## src/rtl/qspi_target.sv

```systemverilog
// QSPI memory target: decodes single read (0x03), single write (0x02) and quad-output read (0x6B)
// from an asynchronous mode-0 bus, and drives a simple one-clk strobe memory port.
// Ports: clk/rst_n system; cs_n/sclk/io_in bus inputs; io_out/io_oe bus outputs;
//        mem_addr/mem_re/mem_rdata/mem_we/mem_wdata memory port; busy, bad_cmd status.
module qspi_target #(
  parameter int ADDR_W    = 24,
  parameter int DUMMY_CYC = 8
) (
  input  logic              clk,
  input  logic              rst_n,
  input  logic              cs_n,
  input  logic              sclk,
  input  logic [3:0]        io_in,
  output logic [3:0]        io_out,
  output logic [3:0]        io_oe,
  output logic [ADDR_W-1:0] mem_addr,
  output logic              mem_re,
  input  logic [7:0]        mem_rdata,
  output logic              mem_we,
  output logic [7:0]        mem_wdata,
  output logic              busy,
  output logic              bad_cmd
);

  // Shared bit/dummy counter; DUMMY_CYC must fit in it.
  localparam int CNT_W = 8;

  typedef enum logic [2:0] {IDLE, CMD, ADDR, DUMMY, RDATA, WDATA, IGNORE} state_t;

  state_t           state;
  logic [1:0]       cs_sync, sclk_sync, sync_fill;
  logic [3:0]       io_meta, io_s;
  logic             cs_s, sclk_s, cs_prev, sclk_prev;
  logic             rise, fall, cs_fall;
  logic [CNT_W-1:0] cnt, last_slot;
  logic [22:0]      shreg;
  logic [23:0]      sh_next;
  logic             is_write, is_quad;
  logic [7:0]       obuf, dbuf, rd_src;
  logic             re_d1;
  logic             unused_io;

  assign cs_s    = cs_sync[1];
  assign sclk_s  = sclk_sync[1];
  assign rise    = sclk_s & ~sclk_prev;
  assign fall    = ~sclk_s & sclk_prev;
  assign cs_fall = cs_prev & ~cs_s;
  assign busy    = ~cs_s;
  assign sh_next = {shreg, io_s[0]};
  // Read data arrives the clk after mem_re; use it directly if the first
  // fall lands in the same clk it is being captured.
  assign rd_src    = re_d1 ? mem_rdata : dbuf;
  assign last_slot = is_quad ? CNT_W'(1) : CNT_W'(7);
  // io_in[3:1] are synchronized but no supported command samples them.
  assign unused_io = ^io_s[3:1];

  // Synchronizers and edge history. cs_prev only arms once the chain holds
  // real samples, so a cs_n held low through reset is not seen as a fresh
  // falling edge.
  always_ff @(posedge clk or negedge rst_n) begin
    if (!rst_n) begin
      cs_sync   <= 2'b11;
      sclk_sync <= 2'b00;
      io_meta   <= 4'h0;
      io_s      <= 4'h0;
      sync_fill <= 2'b00;
      cs_prev   <= 1'b0;
      sclk_prev <= 1'b0;
    end else begin
      cs_sync   <= {cs_sync[0], cs_n};
      sclk_sync <= {sclk_sync[0], sclk};
      io_meta   <= io_in;
      io_s      <= io_meta;
      sync_fill <= {sync_fill[0], 1'b1};
      cs_prev   <= cs_s & sync_fill[1];
      sclk_prev <= sclk_s;
    end
  end

  always_ff @(posedge clk or negedge rst_n) begin
    if (!rst_n) begin
      state     <= IDLE;
      cnt       <= '0;
      shreg     <= '0;
      is_write  <= 1'b0;
      is_quad   <= 1'b0;
      obuf      <= 8'h00;
      dbuf      <= 8'h00;
      re_d1     <= 1'b0;
      io_out    <= 4'h0;
      io_oe     <= 4'h0;
      mem_addr  <= '0;
      mem_re    <= 1'b0;
      mem_we    <= 1'b0;
      mem_wdata <= 8'h00;
      bad_cmd   <= 1'b0;
    end else begin
      mem_re  <= 1'b0;
      mem_we  <= 1'b0;
      bad_cmd <= 1'b0;
      re_d1   <= mem_re;
      if (re_d1) dbuf <= mem_rdata;
      // Write address advances the clk after each write strobe.
      if (mem_we) mem_addr <= mem_addr + ADDR_W'(1);

      if (cs_s) begin
        state  <= IDLE;
        cnt    <= '0;
        io_oe  <= 4'h0;
        io_out <= 4'h0;
      end else begin
        case (state)
          IDLE: if (cs_fall) begin
            state <= CMD;
            cnt   <= '0;
          end
          CMD: if (rise) begin
            shreg <= sh_next[22:0];
            cnt   <= cnt + CNT_W'(1);
            if (cnt == CNT_W'(7)) begin
              cnt <= '0;
              case (sh_next[7:0])
                8'h03:   begin state <= ADDR; is_write <= 1'b0; is_quad <= 1'b0; end
                8'h02:   begin state <= ADDR; is_write <= 1'b1; is_quad <= 1'b0; end
                8'h6B:   begin state <= ADDR; is_write <= 1'b0; is_quad <= 1'b1; end
                default: begin state <= IGNORE; bad_cmd <= 1'b1; end
              endcase
            end
          end
          ADDR: if (rise) begin
            shreg <= sh_next[22:0];
            cnt   <= cnt + CNT_W'(1);
            if (cnt == CNT_W'(23)) begin
              cnt      <= '0;
              mem_addr <= ADDR_W'(sh_next);
              if (is_write) begin
                state <= WDATA;
              end else if (is_quad && DUMMY_CYC > 0) begin
                state <= DUMMY;
              end else begin
                state  <= RDATA;
                mem_re <= 1'b1;
                io_oe  <= is_quad ? 4'b1111 : 4'b0010;
              end
            end
          end
          DUMMY: if (rise) begin
            cnt <= cnt + CNT_W'(1);
            if (cnt == CNT_W'(DUMMY_CYC - 1)) begin
              cnt    <= '0;
              state  <= RDATA;
              mem_re <= 1'b1;
              io_oe  <= 4'b1111;
            end
          end
          RDATA: if (fall) begin
            if (cnt == '0) begin
              // First slot of a byte: load it and prefetch the next one.
              mem_re   <= 1'b1;
              mem_addr <= mem_addr + ADDR_W'(1);
              if (is_quad) begin
                io_out <= rd_src[7:4];
                obuf   <= {rd_src[3:0], 4'h0};
              end else begin
                io_out <= {2'b00, rd_src[7], 1'b0};
                obuf   <= {rd_src[6:0], 1'b0};
              end
            end else if (is_quad) begin
              io_out <= obuf[7:4];
              obuf   <= {obuf[3:0], 4'h0};
            end else begin
              io_out <= {2'b00, obuf[7], 1'b0};
              obuf   <= {obuf[6:0], 1'b0};
            end
            cnt <= (cnt == last_slot) ? '0 : cnt + CNT_W'(1);
          end
          WDATA: if (rise) begin
            shreg <= sh_next[22:0];
            cnt   <= cnt + CNT_W'(1);
            if (cnt == CNT_W'(7)) begin
              cnt       <= '0;
              mem_we    <= 1'b1;
              mem_wdata <= sh_next[7:0];
            end
          end
          default: ;
        endcase
      end
    end
  end

endmodule

```

## config.mk

```make
export PLATFORM = asap7
export DESIGN_NAME = qspi_target
export DESIGN_NICKNAME = d
export VERILOG_FILES = /design/src/rtl/qspi_target.sv
export SDC_FILE = /design/constraint.sdc
export NUM_CORES = 1
export LEC_CHECK = 0
export ABC_AREA = 1
export BUFFER_PORTS_ARGS = -buffer_cell BUFx4_ASAP7_75t_R
export CORE_UTILIZATION = 40
export CORNER = TC
export CTS_BUF_LIST = BUFx16f_ASAP7_75t_R
export CTS_CLUSTER_DIAMETER = 50
export DETAILED_ROUTE_END_ITERATION = 10
export HOLD_SLACK_MARGIN = 6.0
export PLACE_DENSITY = 0.63
export SYNTH_ARGS = -nofsm -noshare
export SYNTH_HDL_FRONTEND = slang
export SYNTH_SLANG_ARGS = --single-unit
```

## constraint.sdc

```tcl
# times in ps, capacitances in fF
create_clock -name clk -period 416 [get_ports clk]
set_clock_uncertainty 15 [all_clocks]
set_input_delay 83.2 -clock clk [delete_from_list [all_inputs] [get_ports clk]]
set_output_delay 83.2 -clock clk [all_outputs]
set_load 5 [all_outputs]
```

==> flow_metrics.env, run 1 <==
export IMPL_p_per_area_nw_per_um2=8450
export IMPL_wl_per_cell_microns=1.86
export IMPL_grt_pass1_vias=6167
export IMPL_slew_headroom=0.508
export IMPL_start_util=0.404
export IMPL_drt_first_pass_iters=3
export IMPL_critPathLaunch="cnt[0]"
export IMPL_die_area_sq_um=317
export IMPL_tns_ps=0
export IMPL_synthTopCellsByCount="104 x INVx1, 103 x DFFASRHQNx1, 96 x NAND2x1"
export IMPL_min_delay_path_class="primary input to flop"
export IMPL_ir_drop_mv=4.46
export IMPL_ff2ff_path_depth=9
export IMPL_syn_avg_cell_area_sq_um=0.133
export IMPL_fmax_mhz=2810
export IMPL_gr_total_overflow=0
export IMPL_synth_flop_cell="DFFASRHQNx1"
export IMPL_synth_top_area_share=0.391
export IMPL_vias=6715
export IMPL_nets=920
export IMPL_core_sq_um=247
export IMPL_cts_hold_repair_buffers=0
export IMPL_outcome="complete, no violations"
export IMPL_critPathCapture="mem_wdata[7]"
export IMPL_cts_tree="done"
export IMPL_period_share=0.857
export IMPL_maxCapViolations=0
export IMPL_rsz0062_at_grt="no"
export IMPL_io_buffers=56
export IMPL_r2r_end="mem_wdata[7]"
export IMPL_crit_chain="INVx4 -> NAND2x2 -> NOR2x2 -> INVx4 -> NOR2x1 -> INVx1 -> OR3x1 -> NOR2x1 -> AO21x1"
export IMPL_grt_use_total=0.0747
export IMPL_dr_wl_m3_microns=915
export IMPL_setup_violations=0
export IMPL_start_kind="flop"
export IMPL_path_buf_inv=3
export IMPL_fin_crit_ps=356
export IMPL_yosysMostFrequentCell="INVx1"
export IMPL_clk_pin_slew_ps=15
export IMPL_end_kind="flop"
export IMPL_post_synth_num_cell_types=44
export IMPL_crit_slowest_cell="OR3x1"
export IMPL_synth_area_leader_cell="DFFASRHQNx1"
export IMPL_grt_max_degree=47
export IMPL_drt_iter0_markers=124
export IMPL_hold_viol=0
export IMPL_criticalPathCategory="flop to flop"
export IMPL_cp_max_fo=17
export IMPL_yosysSeqAreaShare=0.391
export IMPL_numCtsBuffers=9
export IMPL_clockBufferDepth=2
export IMPL_r2r_slack_ps=60
export IMPL_hpwl_microns=1440
export IMPL_die_h_microns=17.8
export IMPL_cts_resized=0
export IMPL_drt_wl_total_microns=1900
export IMPL_synth_seq_cells=103
export IMPL_htree_levels=3
export IMPL_slowest_delay_ps=82
export IMPL_dr_wl_m4_microns=135
export IMPL_pin_count=60
export IMPL_r2r_start="cnt[0]"
export IMPL_cellLeakagePower_uw=0.0912
export IMPL_drv_slew=0
export IMPL_crit_family="simple AND/OR/NAND/NOR gates"
export IMPL_cts_setup_buffers=0
export IMPL_synth_area_sq_um=99.9
export IMPL_chipWidth_microns=17.8
export IMPL_tightest_slew_ps=158
export IMPL_worstPathRequired_ps=433
export IMPL_cts_root_buf="BUFx16f"
export IMPL_ant_nets=0
export IMPL_ys_async_sr_fraction=1.00
export IMPL_area_delta_synth_final_pct=16.1
export IMPL_cp_arrival_ps=373
export IMPL_routabilityCongestion=0.554
export IMPL_layout_drive_gt1_share=0.201
export IMPL_clock_latency_ps=52
export IMPL_grt_pass1_wl_microns=3100
export IMPL_whs_ps=24.4
export IMPL_cp_depth=9
export IMPL_clock_sinks=103
export IMPL_diodes=0
export IMPL_yosys_warnings=1
export IMPL_synthCells=751
export IMPL_num_rows=58
export IMPL_power_uw=980
export IMPL_wl_m2_microns=810
export IMPL_synth_area_top_cells="DFFASRHQNx1 39%, NAND2x1 8.4%, NOR2x1 8.0%"
export IMPL_avgViaCountPerCell=6.55
export IMPL_drc_errors=0
==> worst register-to-register path, delay by kind of cell (launching register included) <==
kind / cells / stage delay (ps)
AOI/OAI and AO/OA: 1 / 20
buffers and inverters: 3 / 55
DFF: 1 / 77
and+or+nand+nor: 5 / 170
==> metal layers <==
layer / GRT usage / vias up / part of all wire
M5: 0.0174 / 2 / 0.022
M7: 0 / - / 0
M1: - / 2599 / -
M3: 0.146 / 302 / 0.48
M6: 0 / 0 / 0
M2: 0.186 / 3763 / 0.43
M4: 0.0167 / 49 / 0.071
==> state kept, by name (all words and copies together) (netlist names) <==
register and count:
sync_fill 2, mem_we 1, dbuf 8, is_quad 1
io_oe 2, io_meta 1, sclk_sync 2, cnt 8
io_s 1, obuf 7, bad_cmd 1, io_out 4
state 3, re_d1 1, cs_sync 2, mem_wdata 8
mem_re 1, cs_prev 1, sclk_prev 1, is_write 1
shreg 23, mem_addr 24
==> report_power, final <==
part	leakage [uW]	internal (uW)	switching (uW)	total, uW
clock	0.00576	163	136	299
combinational	0.0698	124	223	346
sequential	0.0157	277	57.5	335
==> layout make-up <==
class	count	area, sq um
fill	1308	131
tap	116	3.38
inverter	118	5.53
clock inverter	7	1.43
sequential	103	39.0
tie	104	4.55
timing repair buffer	67	6.85
clock buffer	9	2.89
multi-input combinational	501	52.3
==> layout by cell type, fill, tap and decap left out, types with 2 or more instances in the layout <==
master / n
DFFASRHQNx1: 103
BUFx6f: 3
NAND2x2: 7
OR3x1: 12
XOR2x2: 15
AND2x2: 27
OR4x1: 2
OA21x2: 16
INVx1: 104
AO32x1: 4
BUFx3: 8
AOI21x1: 32
BUFx16f: 9
NOR2x2: 7
NOR2x1: 91
NAND3x1: 17
AOI211x1: 5
AO22x1: 2
OAI21x1: 60
BUFx4: 56
INVx2: 7
INVx4: 5
OAI22x1: 9
OA211x2: 3
INVx3: 4
AND3x1: 15
TIEHIx1: 104
OR2x2: 4
NOR3x1: 3
AO21x1: 62
NAND2x1: 96
==> per-stage QoR <==
| step | std cells | utilization | setup slack (ps) | area [sq um] |
|---|---|---|---|---|
| 2_1_floorplan | 854 | - | 83.8 | 104 |
| 3_3_place_gp | 1009 | 0.452 | 67.4 | 112 |
| 3_5_place_dp | 1009 | 0.452 | 65.3 | 112 |
| 4_1_cts | 1025 | 0.470 | 61.2 | 116 |
| 5_1_grt | 1025 | 0.470 | 45.8 | 116 |
| 6_report | 1025 | 0.470 | 59.6 | 116 |
==> worst min-delay path by stage <==
stage / to / from / cells past startpoint
detailed placement: sclk_sync[1] / sclk_sync[0] / 1
global route: io_meta[0] / io_in[0] / 1
CTS: sclk_sync[0] / sclk / 1
global placement: sync_fill[1] / sync_fill[0] / 1
finish: sclk_sync[0] / sclk / 1
floorplan: cs_sync[1] / cs_sync[0] / 1
==> cell families (layout without fill, tap and decap cells) <==
logic type	Yosys count	count (layout)	synth area share
buffers and inverters	146	201	0.0850
DFF	103	103	0.391
other	1	104	0.000438
and+or+nand+nor	287	287	0.280
xor gates and xnor gates	16	16	0.0257
AOI/OAI and AO/OA	198	198	0.218
Note: power is estimated with default switching activity, not from simulation.
==> run 2, diff against run 1 <==
Settings changed: CORE_UTILIZATION 40 to 60, PLACE_DENSITY 0.63 to 0.85.
==> flow_metrics.env, run 2 (synthesis results as in run 1) <==
export IMPL_vias=6807
export IMPL_end_kind="flop"
export IMPL_tns_ps=0
export IMPL_grt_max_degree=47
export IMPL_num_rows=47
export IMPL_tightest_slew_ps=157
export IMPL_criticalPathCategory="flop to flop"
export IMPL_drt_iter0_markers=159
export IMPL_die_area_sq_um=222
export IMPL_largest_register_ffs=24
export IMPL_area_delta_synth_final_pct=15.2
export IMPL_hold_viol=0
export IMPL_ant_nets=0
export IMPL_chipWidth_microns=14.9
export IMPL_layout_commonest_cell="INVx1"
export IMPL_wl_per_cell_microns=1.83
export IMPL_grt_use_total=0.103
export IMPL_cts_root_buf="BUFx16f"
export IMPL_setup_violations=0
export IMPL_ir_drop_mv=3.65
export IMPL_cp_arrival_ps=373
export IMPL_pin_count=60
export IMPL_routabilityCongestion=0.560
export IMPL_clock_latency_ps=50
export IMPL_clockBufferDepth=2
export IMPL_final_cell_mix="105 x INVx1, 104 x TIEHIx1, 103 x DFFASRHQNx1"
export IMPL_numCtsBuffers=9
export IMPL_io_buffers=56
export IMPL_cts_resized=0
export IMPL_drt_wl_total_microns=1830
export IMPL_drv_slew=0
export IMPL_clk_pin_slew_ps=14
export IMPL_die_h_microns=14.9
export IMPL_grt_pass1_vias=6151
export IMPL_p_comb_frac=0.359
export IMPL_fmax_mhz=2790
export IMPL_core_sq_um=163
export IMPL_p_clk_frac=0.294
export IMPL_avgViaCountPerCell=6.79
export IMPL_start_kind="flop"
export IMPL_cellLeakagePower_uw=0.0910
export IMPL_layout_drive_gt1_share=0.200
export IMPL_top_regs="mem_addr x24, shreg x23"
export IMPL_gr_total_overflow=0
export IMPL_internal_power_uw=560
export IMPL_cts_tree="done"
export IMPL_cts_hold_repair_buffers=0
export IMPL_p_per_area_nw_per_um2=8400
export IMPL_place_area_sq_um=111
export IMPL_switching_share=0.420
export IMPL_fin_area_sq_um=115
export IMPL_start_util=0.612
export IMPL_pwr_share_seq=0.347
export IMPL_p_sw_uw=406
export IMPL_maxCapViolations=0
export IMPL_nets=920
export IMPL_drt_first_pass_iters=3
export IMPL_diodes=0
export IMPL_cp_max_fo=17
export IMPL_fin_crit_ps=359
export IMPL_outcome="complete, no violations"
export IMPL_largest_register="mem_addr"
export IMPL_clock_sinks=103
export IMPL_grt_pass1_wl_microns=3010
export IMPL_cts_setup_buffers=0
export IMPL_period_share=0.863
export IMPL_htree_levels=3
export IMPL_worstPathRequired_ps=430
export IMPL_rsz0062_at_grt="no"
export IMPL_drc_errors=0
export IMPL_slew_headroom=0.509
export IMPL_min_delay_path_class="primary input to flop"
export IMPL_hpwl_microns=1360
==> run 2: cell count changes in the layout (fill, tap and decap cells not counted) <==
cell	change
CKINVDCx6p67	-1
BUFx6f	+1
INVx8	-1
BUFx3	-1
CKINVDCx10	-1
CKINVDCx5p33	+1
INVx1	+1
INVx6	+2
INVx2	+1
INVx4	-1
INVx5	-1
==> run 2: area by class of cell <==
type / instances / area [sq um]
tap: 94 / 2.74
fill: 806 / 48.1
clock inverter: 7 / 1.05
clock buffer: 9 / 2.89
multi-input combinational: 501 / 52.3
tie: 104 / 4.55
inverter: 118 / 5.53
timing repair buffer: 67 / 6.91
sequential: 103 / 39.0
==> run 2: power groups by stage <==
stage               clock network (uW)  logic [uW]  registers [uW]
global placement                     0         340             339
CTS                                284         346             335
floorplan                            0         309             327
global route                       293         364             339
finish                             284         347             335
detailed placement                   0         344             339
==> run 2: per-layer routing <==
| metal | share of wire | GRT usage | up-vias | routed length, microns |
|---|---|---|---|---|
| M1 | - | - | 2599 | - |
| M2 | 0.39 | 0.260 | 3732 | 710 |
| M3 | 0.49 | 0.202 | 436 | 895 |
| M6 | 0 | 0 | 0 | 0 |
| M4 | 0.10 | 0.0189 | 40 | 186 |
| M7 | 0 | 0 | - | 0 |
| M5 | 0.021 | 0.0255 | 0 | 39 |
==> run 2: path summary, 6_finish.rpt <==
check / start / endpoint / slack, ps / cells past startpoint
min reg2reg: mem_re / re_d1 / 30 / 1
max: cnt[0] / mem_wdata[3] / 57 / 9
min: cs_n / cs_sync[0] / 27 / 1
max in group asynchronous: rst_n / dbuf[7] / 258 / 2
min in group asynchronous: rst_n / mem_addr[19] / 31 / 1
max reg2reg: cnt[0] / mem_wdata[3] / 57 / 9
==> run 2: through the flow <==
step                      instances   util  setup slack (ps)  power [uW]  hold WS (ps)
final                          1003  0.705              57.0         966          26.6
after detailed placement        987  0.681              59.4         682          32.5
after floorplan                 854      -              83.8         637          31.6
after global routing           1003  0.705              42.8         996          24.0
after global placement          987  0.681              63.1         679          31.9
after CTS                      1003  0.705              61.1         965          25.1
==> run 2: critical path, cell delays in order, from the launching register on <==
cell,delay (ps)
DFFASRHQNx1,76
INVx4,19
NAND2x2,14
NOR2x2,22
INVx4,14
NOR2x1,21
INVx1,22
OR3x1,83
NOR2x1,24
AO21x1,21
==> run 3, diff against run 2 <==
Settings changed: ABC_AREA 1 to default, PLACE_DENSITY 0.85 to 0.86.
==> flow_metrics.env, run 3 <==
export IMPL_synth_top_area_share=0.443
export IMPL_synthCells=637
export IMPL_slowest_delay_ps=79
export IMPL_r2r_start="mem_addr[1]"
export IMPL_clock_latency_ps=50
export IMPL_hold_viol=0
export IMPL_synthTopCellsByCount="103 x DFFASRHQNx1, 94 x INVx1, 71 x NAND2x1"
export IMPL_clk_pin_slew_ps=14
export IMPL_cp_arrival_ps=398
export IMPL_criticalPathCategory="flop to flop"
export IMPL_htree_levels=3
export IMPL_r2r_slack_ps=44
export IMPL_min_delay_path_class="primary input to flop"
export IMPL_ir_drop_mv=3.69
export IMPL_layout_drive_gt1_share=0.258
export IMPL_post_synth_num_cell_types=37
export IMPL_cts_resized=0
export IMPL_start_kind="flop"
export IMPL_end_kind="flop"
export IMPL_crit_chain="OR4x1 -> OR4x1 -> OR5x1 -> XNOR2x1 -> AO222x2 -> AO22x2"
export IMPL_synth_area_leader_cell="DFFASRHQNx1"
export IMPL_grt_use_total=0.111
export IMPL_start_util=0.616
export IMPL_wl_per_cell_microns=2.00
export IMPL_finalWorstSetupSlack_ps=44.4
export IMPL_yosys_warnings=1
export IMPL_area_delta_synth_final_pct=18.9
export IMPL_gr_total_overflow=0
export IMPL_drt_first_pass_iters=4
export IMPL_cpMostUsedCell="OR4x1"
export IMPL_nets=813
export IMPL_ant_nets=0
export IMPL_synth_area_top_cells="DFFASRHQNx1 44%, NAND2x1 7.0%, OA21x2 5.4%"
export IMPL_yosysMostFrequentCell="DFFASRHQNx1"
export IMPL_maxCapViolations=0
export IMPL_die_h_microns=14.1
export IMPL_clockBufferDepth=2
export IMPL_numCtsBuffers=9
export IMPL_grt_pass1_vias=6054
export IMPL_dr_wl_m4_microns=233
export IMPL_largest_register_ffs=24
export IMPL_wl_m2_microns=617
export IMPL_synth_seq_cells=103
export IMPL_placedCellCount=874
export IMPL_drv_slew=0
export IMPL_rsz0062_at_grt="no"
export IMPL_cp_max_fo=9
export IMPL_layout_commonest_cell="TIEHIx1"
export IMPL_crit_family="simple AND/OR/NAND/NOR gates"
export IMPL_whs_ps=28.1
export IMPL_slew_headroom=0.487
export IMPL_fin_crit_ps=372
export IMPL_grt_pass1_wl_microns=2880
export IMPL_cts_setup_buffers=0
export IMPL_hpwl_microns=1260
export IMPL_tns_ps=0
export IMPL_worstPathRequired_ps=442
export IMPL_final_cells=890
export IMPL_outcome="complete, no violations"
export IMPL_avgViaCountPerCell=7.51
export IMPL_crit_slowest_cell="DFFASRHQNx1"
export IMPL_preCtsSetupSlack_ps=54.3
export IMPL_chipWidth_microns=14.1
export IMPL_drt_iter0_markers=228
export IMPL_holdPathStages=1
export IMPL_cts_tree="done"
export IMPL_holdPathEnd="sclk_sync[0]"
export IMPL_largest_register="mem_addr"
export IMPL_drt_wl_total_microns=1780
export IMPL_syn_avg_cell_area_sq_um=0.138
export IMPL_grt_max_degree=62
export IMPL_cts_hold_repair_buffers=0
export IMPL_synth_flop_cell="DFFASRHQNx1"
export IMPL_tightest_slew_ps=164
export IMPL_fmax_mhz=2690
export IMPL_die_area_sq_um=199
export IMPL_final_cell_mix="104 x TIEHIx1, 103 x DFFASRHQNx1, 94 x INVx1"
export IMPL_synth_area_sq_um=88.1
export IMPL_r2r_end="mem_addr[23]"
export IMPL_min_delay_start="sclk"
export IMPL_routabilityCongestion=0.576
export IMPL_p_per_area_nw_per_um2=9750
export IMPL_path_buf_inv=0
export IMPL_pin_count=60
export IMPL_num_rows=44
export IMPL_io_buffers=56
export IMPL_setup_violations=0
export IMPL_vias=6686
export IMPL_cts_root_buf="BUFx16f"
export IMPL_period_share=0.893
export IMPL_fillers=704
export IMPL_diodes=0
export IMPL_ff2ff_path_depth=6
export IMPL_ys_async_sr_fraction=1.00
export IMPL_yosysSeqAreaShare=0.443
export IMPL_drc_errors=0
export IMPL_clock_sinks=103
export IMPL_top_regs="mem_addr x24, shreg x23"
export IMPL_dr_wl_m3_microns=897
export IMPL_core_sq_um=143
export IMPL_cellLeakagePower_uw=0.0844
[run 3: worst max-delay path by stage]
stage	depth (start not counted)	start	endpoint
final	6	mem_addr[1]	mem_addr[23]
after global routing	6	state[0]	cnt[6]
after CTS	6	mem_addr[1]	mem_addr[23]
after detailed placement	6	mem_addr[1]	mem_addr[23]
after global placement	6	mem_addr[8]	mem_addr[23]
after floorplan	7	mem_addr[0]	mem_addr[23]
[run 3: kinds of logic (layout without fill, tap and decap cells)]
group / after synthesis / count (layout) / share of synthesized area
simple gates: 202 / 202 / 0.211
compound gates: 185 / 185 / 0.238
buf+inv: 130 / 192 / 0.0781
flops: 103 / 103 / 0.443
xor+xnor: 16 / 16 / 0.0295
other cells: 1 / 104 / 0.000496
[run 3: final cells by class]
type	count	area, sq um	share of cell area
flip-flops and latches	103	39.0	0.373
multi-input cells	403	42.1	0.402
well taps	88	2.57	0.0245
clock inverters	7	1.40	0.0134
inverters	95	4.17	0.0398
repair buffers	81	8.02	0.0765
tie cells	104	4.55	0.0434
clock buffers	9	2.89	0.0276
[run 3: layer usage]
layer,GRT usage,part of all wire
M5,0.0264,0.020
M4,0.0265,0.13
M3,0.227,0.50
M6,0,0
M2,0.266,0.35
M7,0,0
[run 3: per-stage QoR]
stage          power (uW)  utilization  cell area [sq um]
4_1_cts              1020        0.732                105
5_1_grt              1050        0.732                105
6_report             1020        0.732                105
3_3_place_gp          723        0.702                100
3_5_place_dp          729        0.702                100
2_1_floorplan         667            -               92.6
[run 3: power breakdown]
| group | total (uW) | switching, uW | internal (uW) |
|---|---|---|---|
| logic | 358 | 205 | 154 |
| clock network | 291 | 130 | 161 |
| registers | 373 | 54.2 | 318 |
| total | 1020 | 389 | 633 |
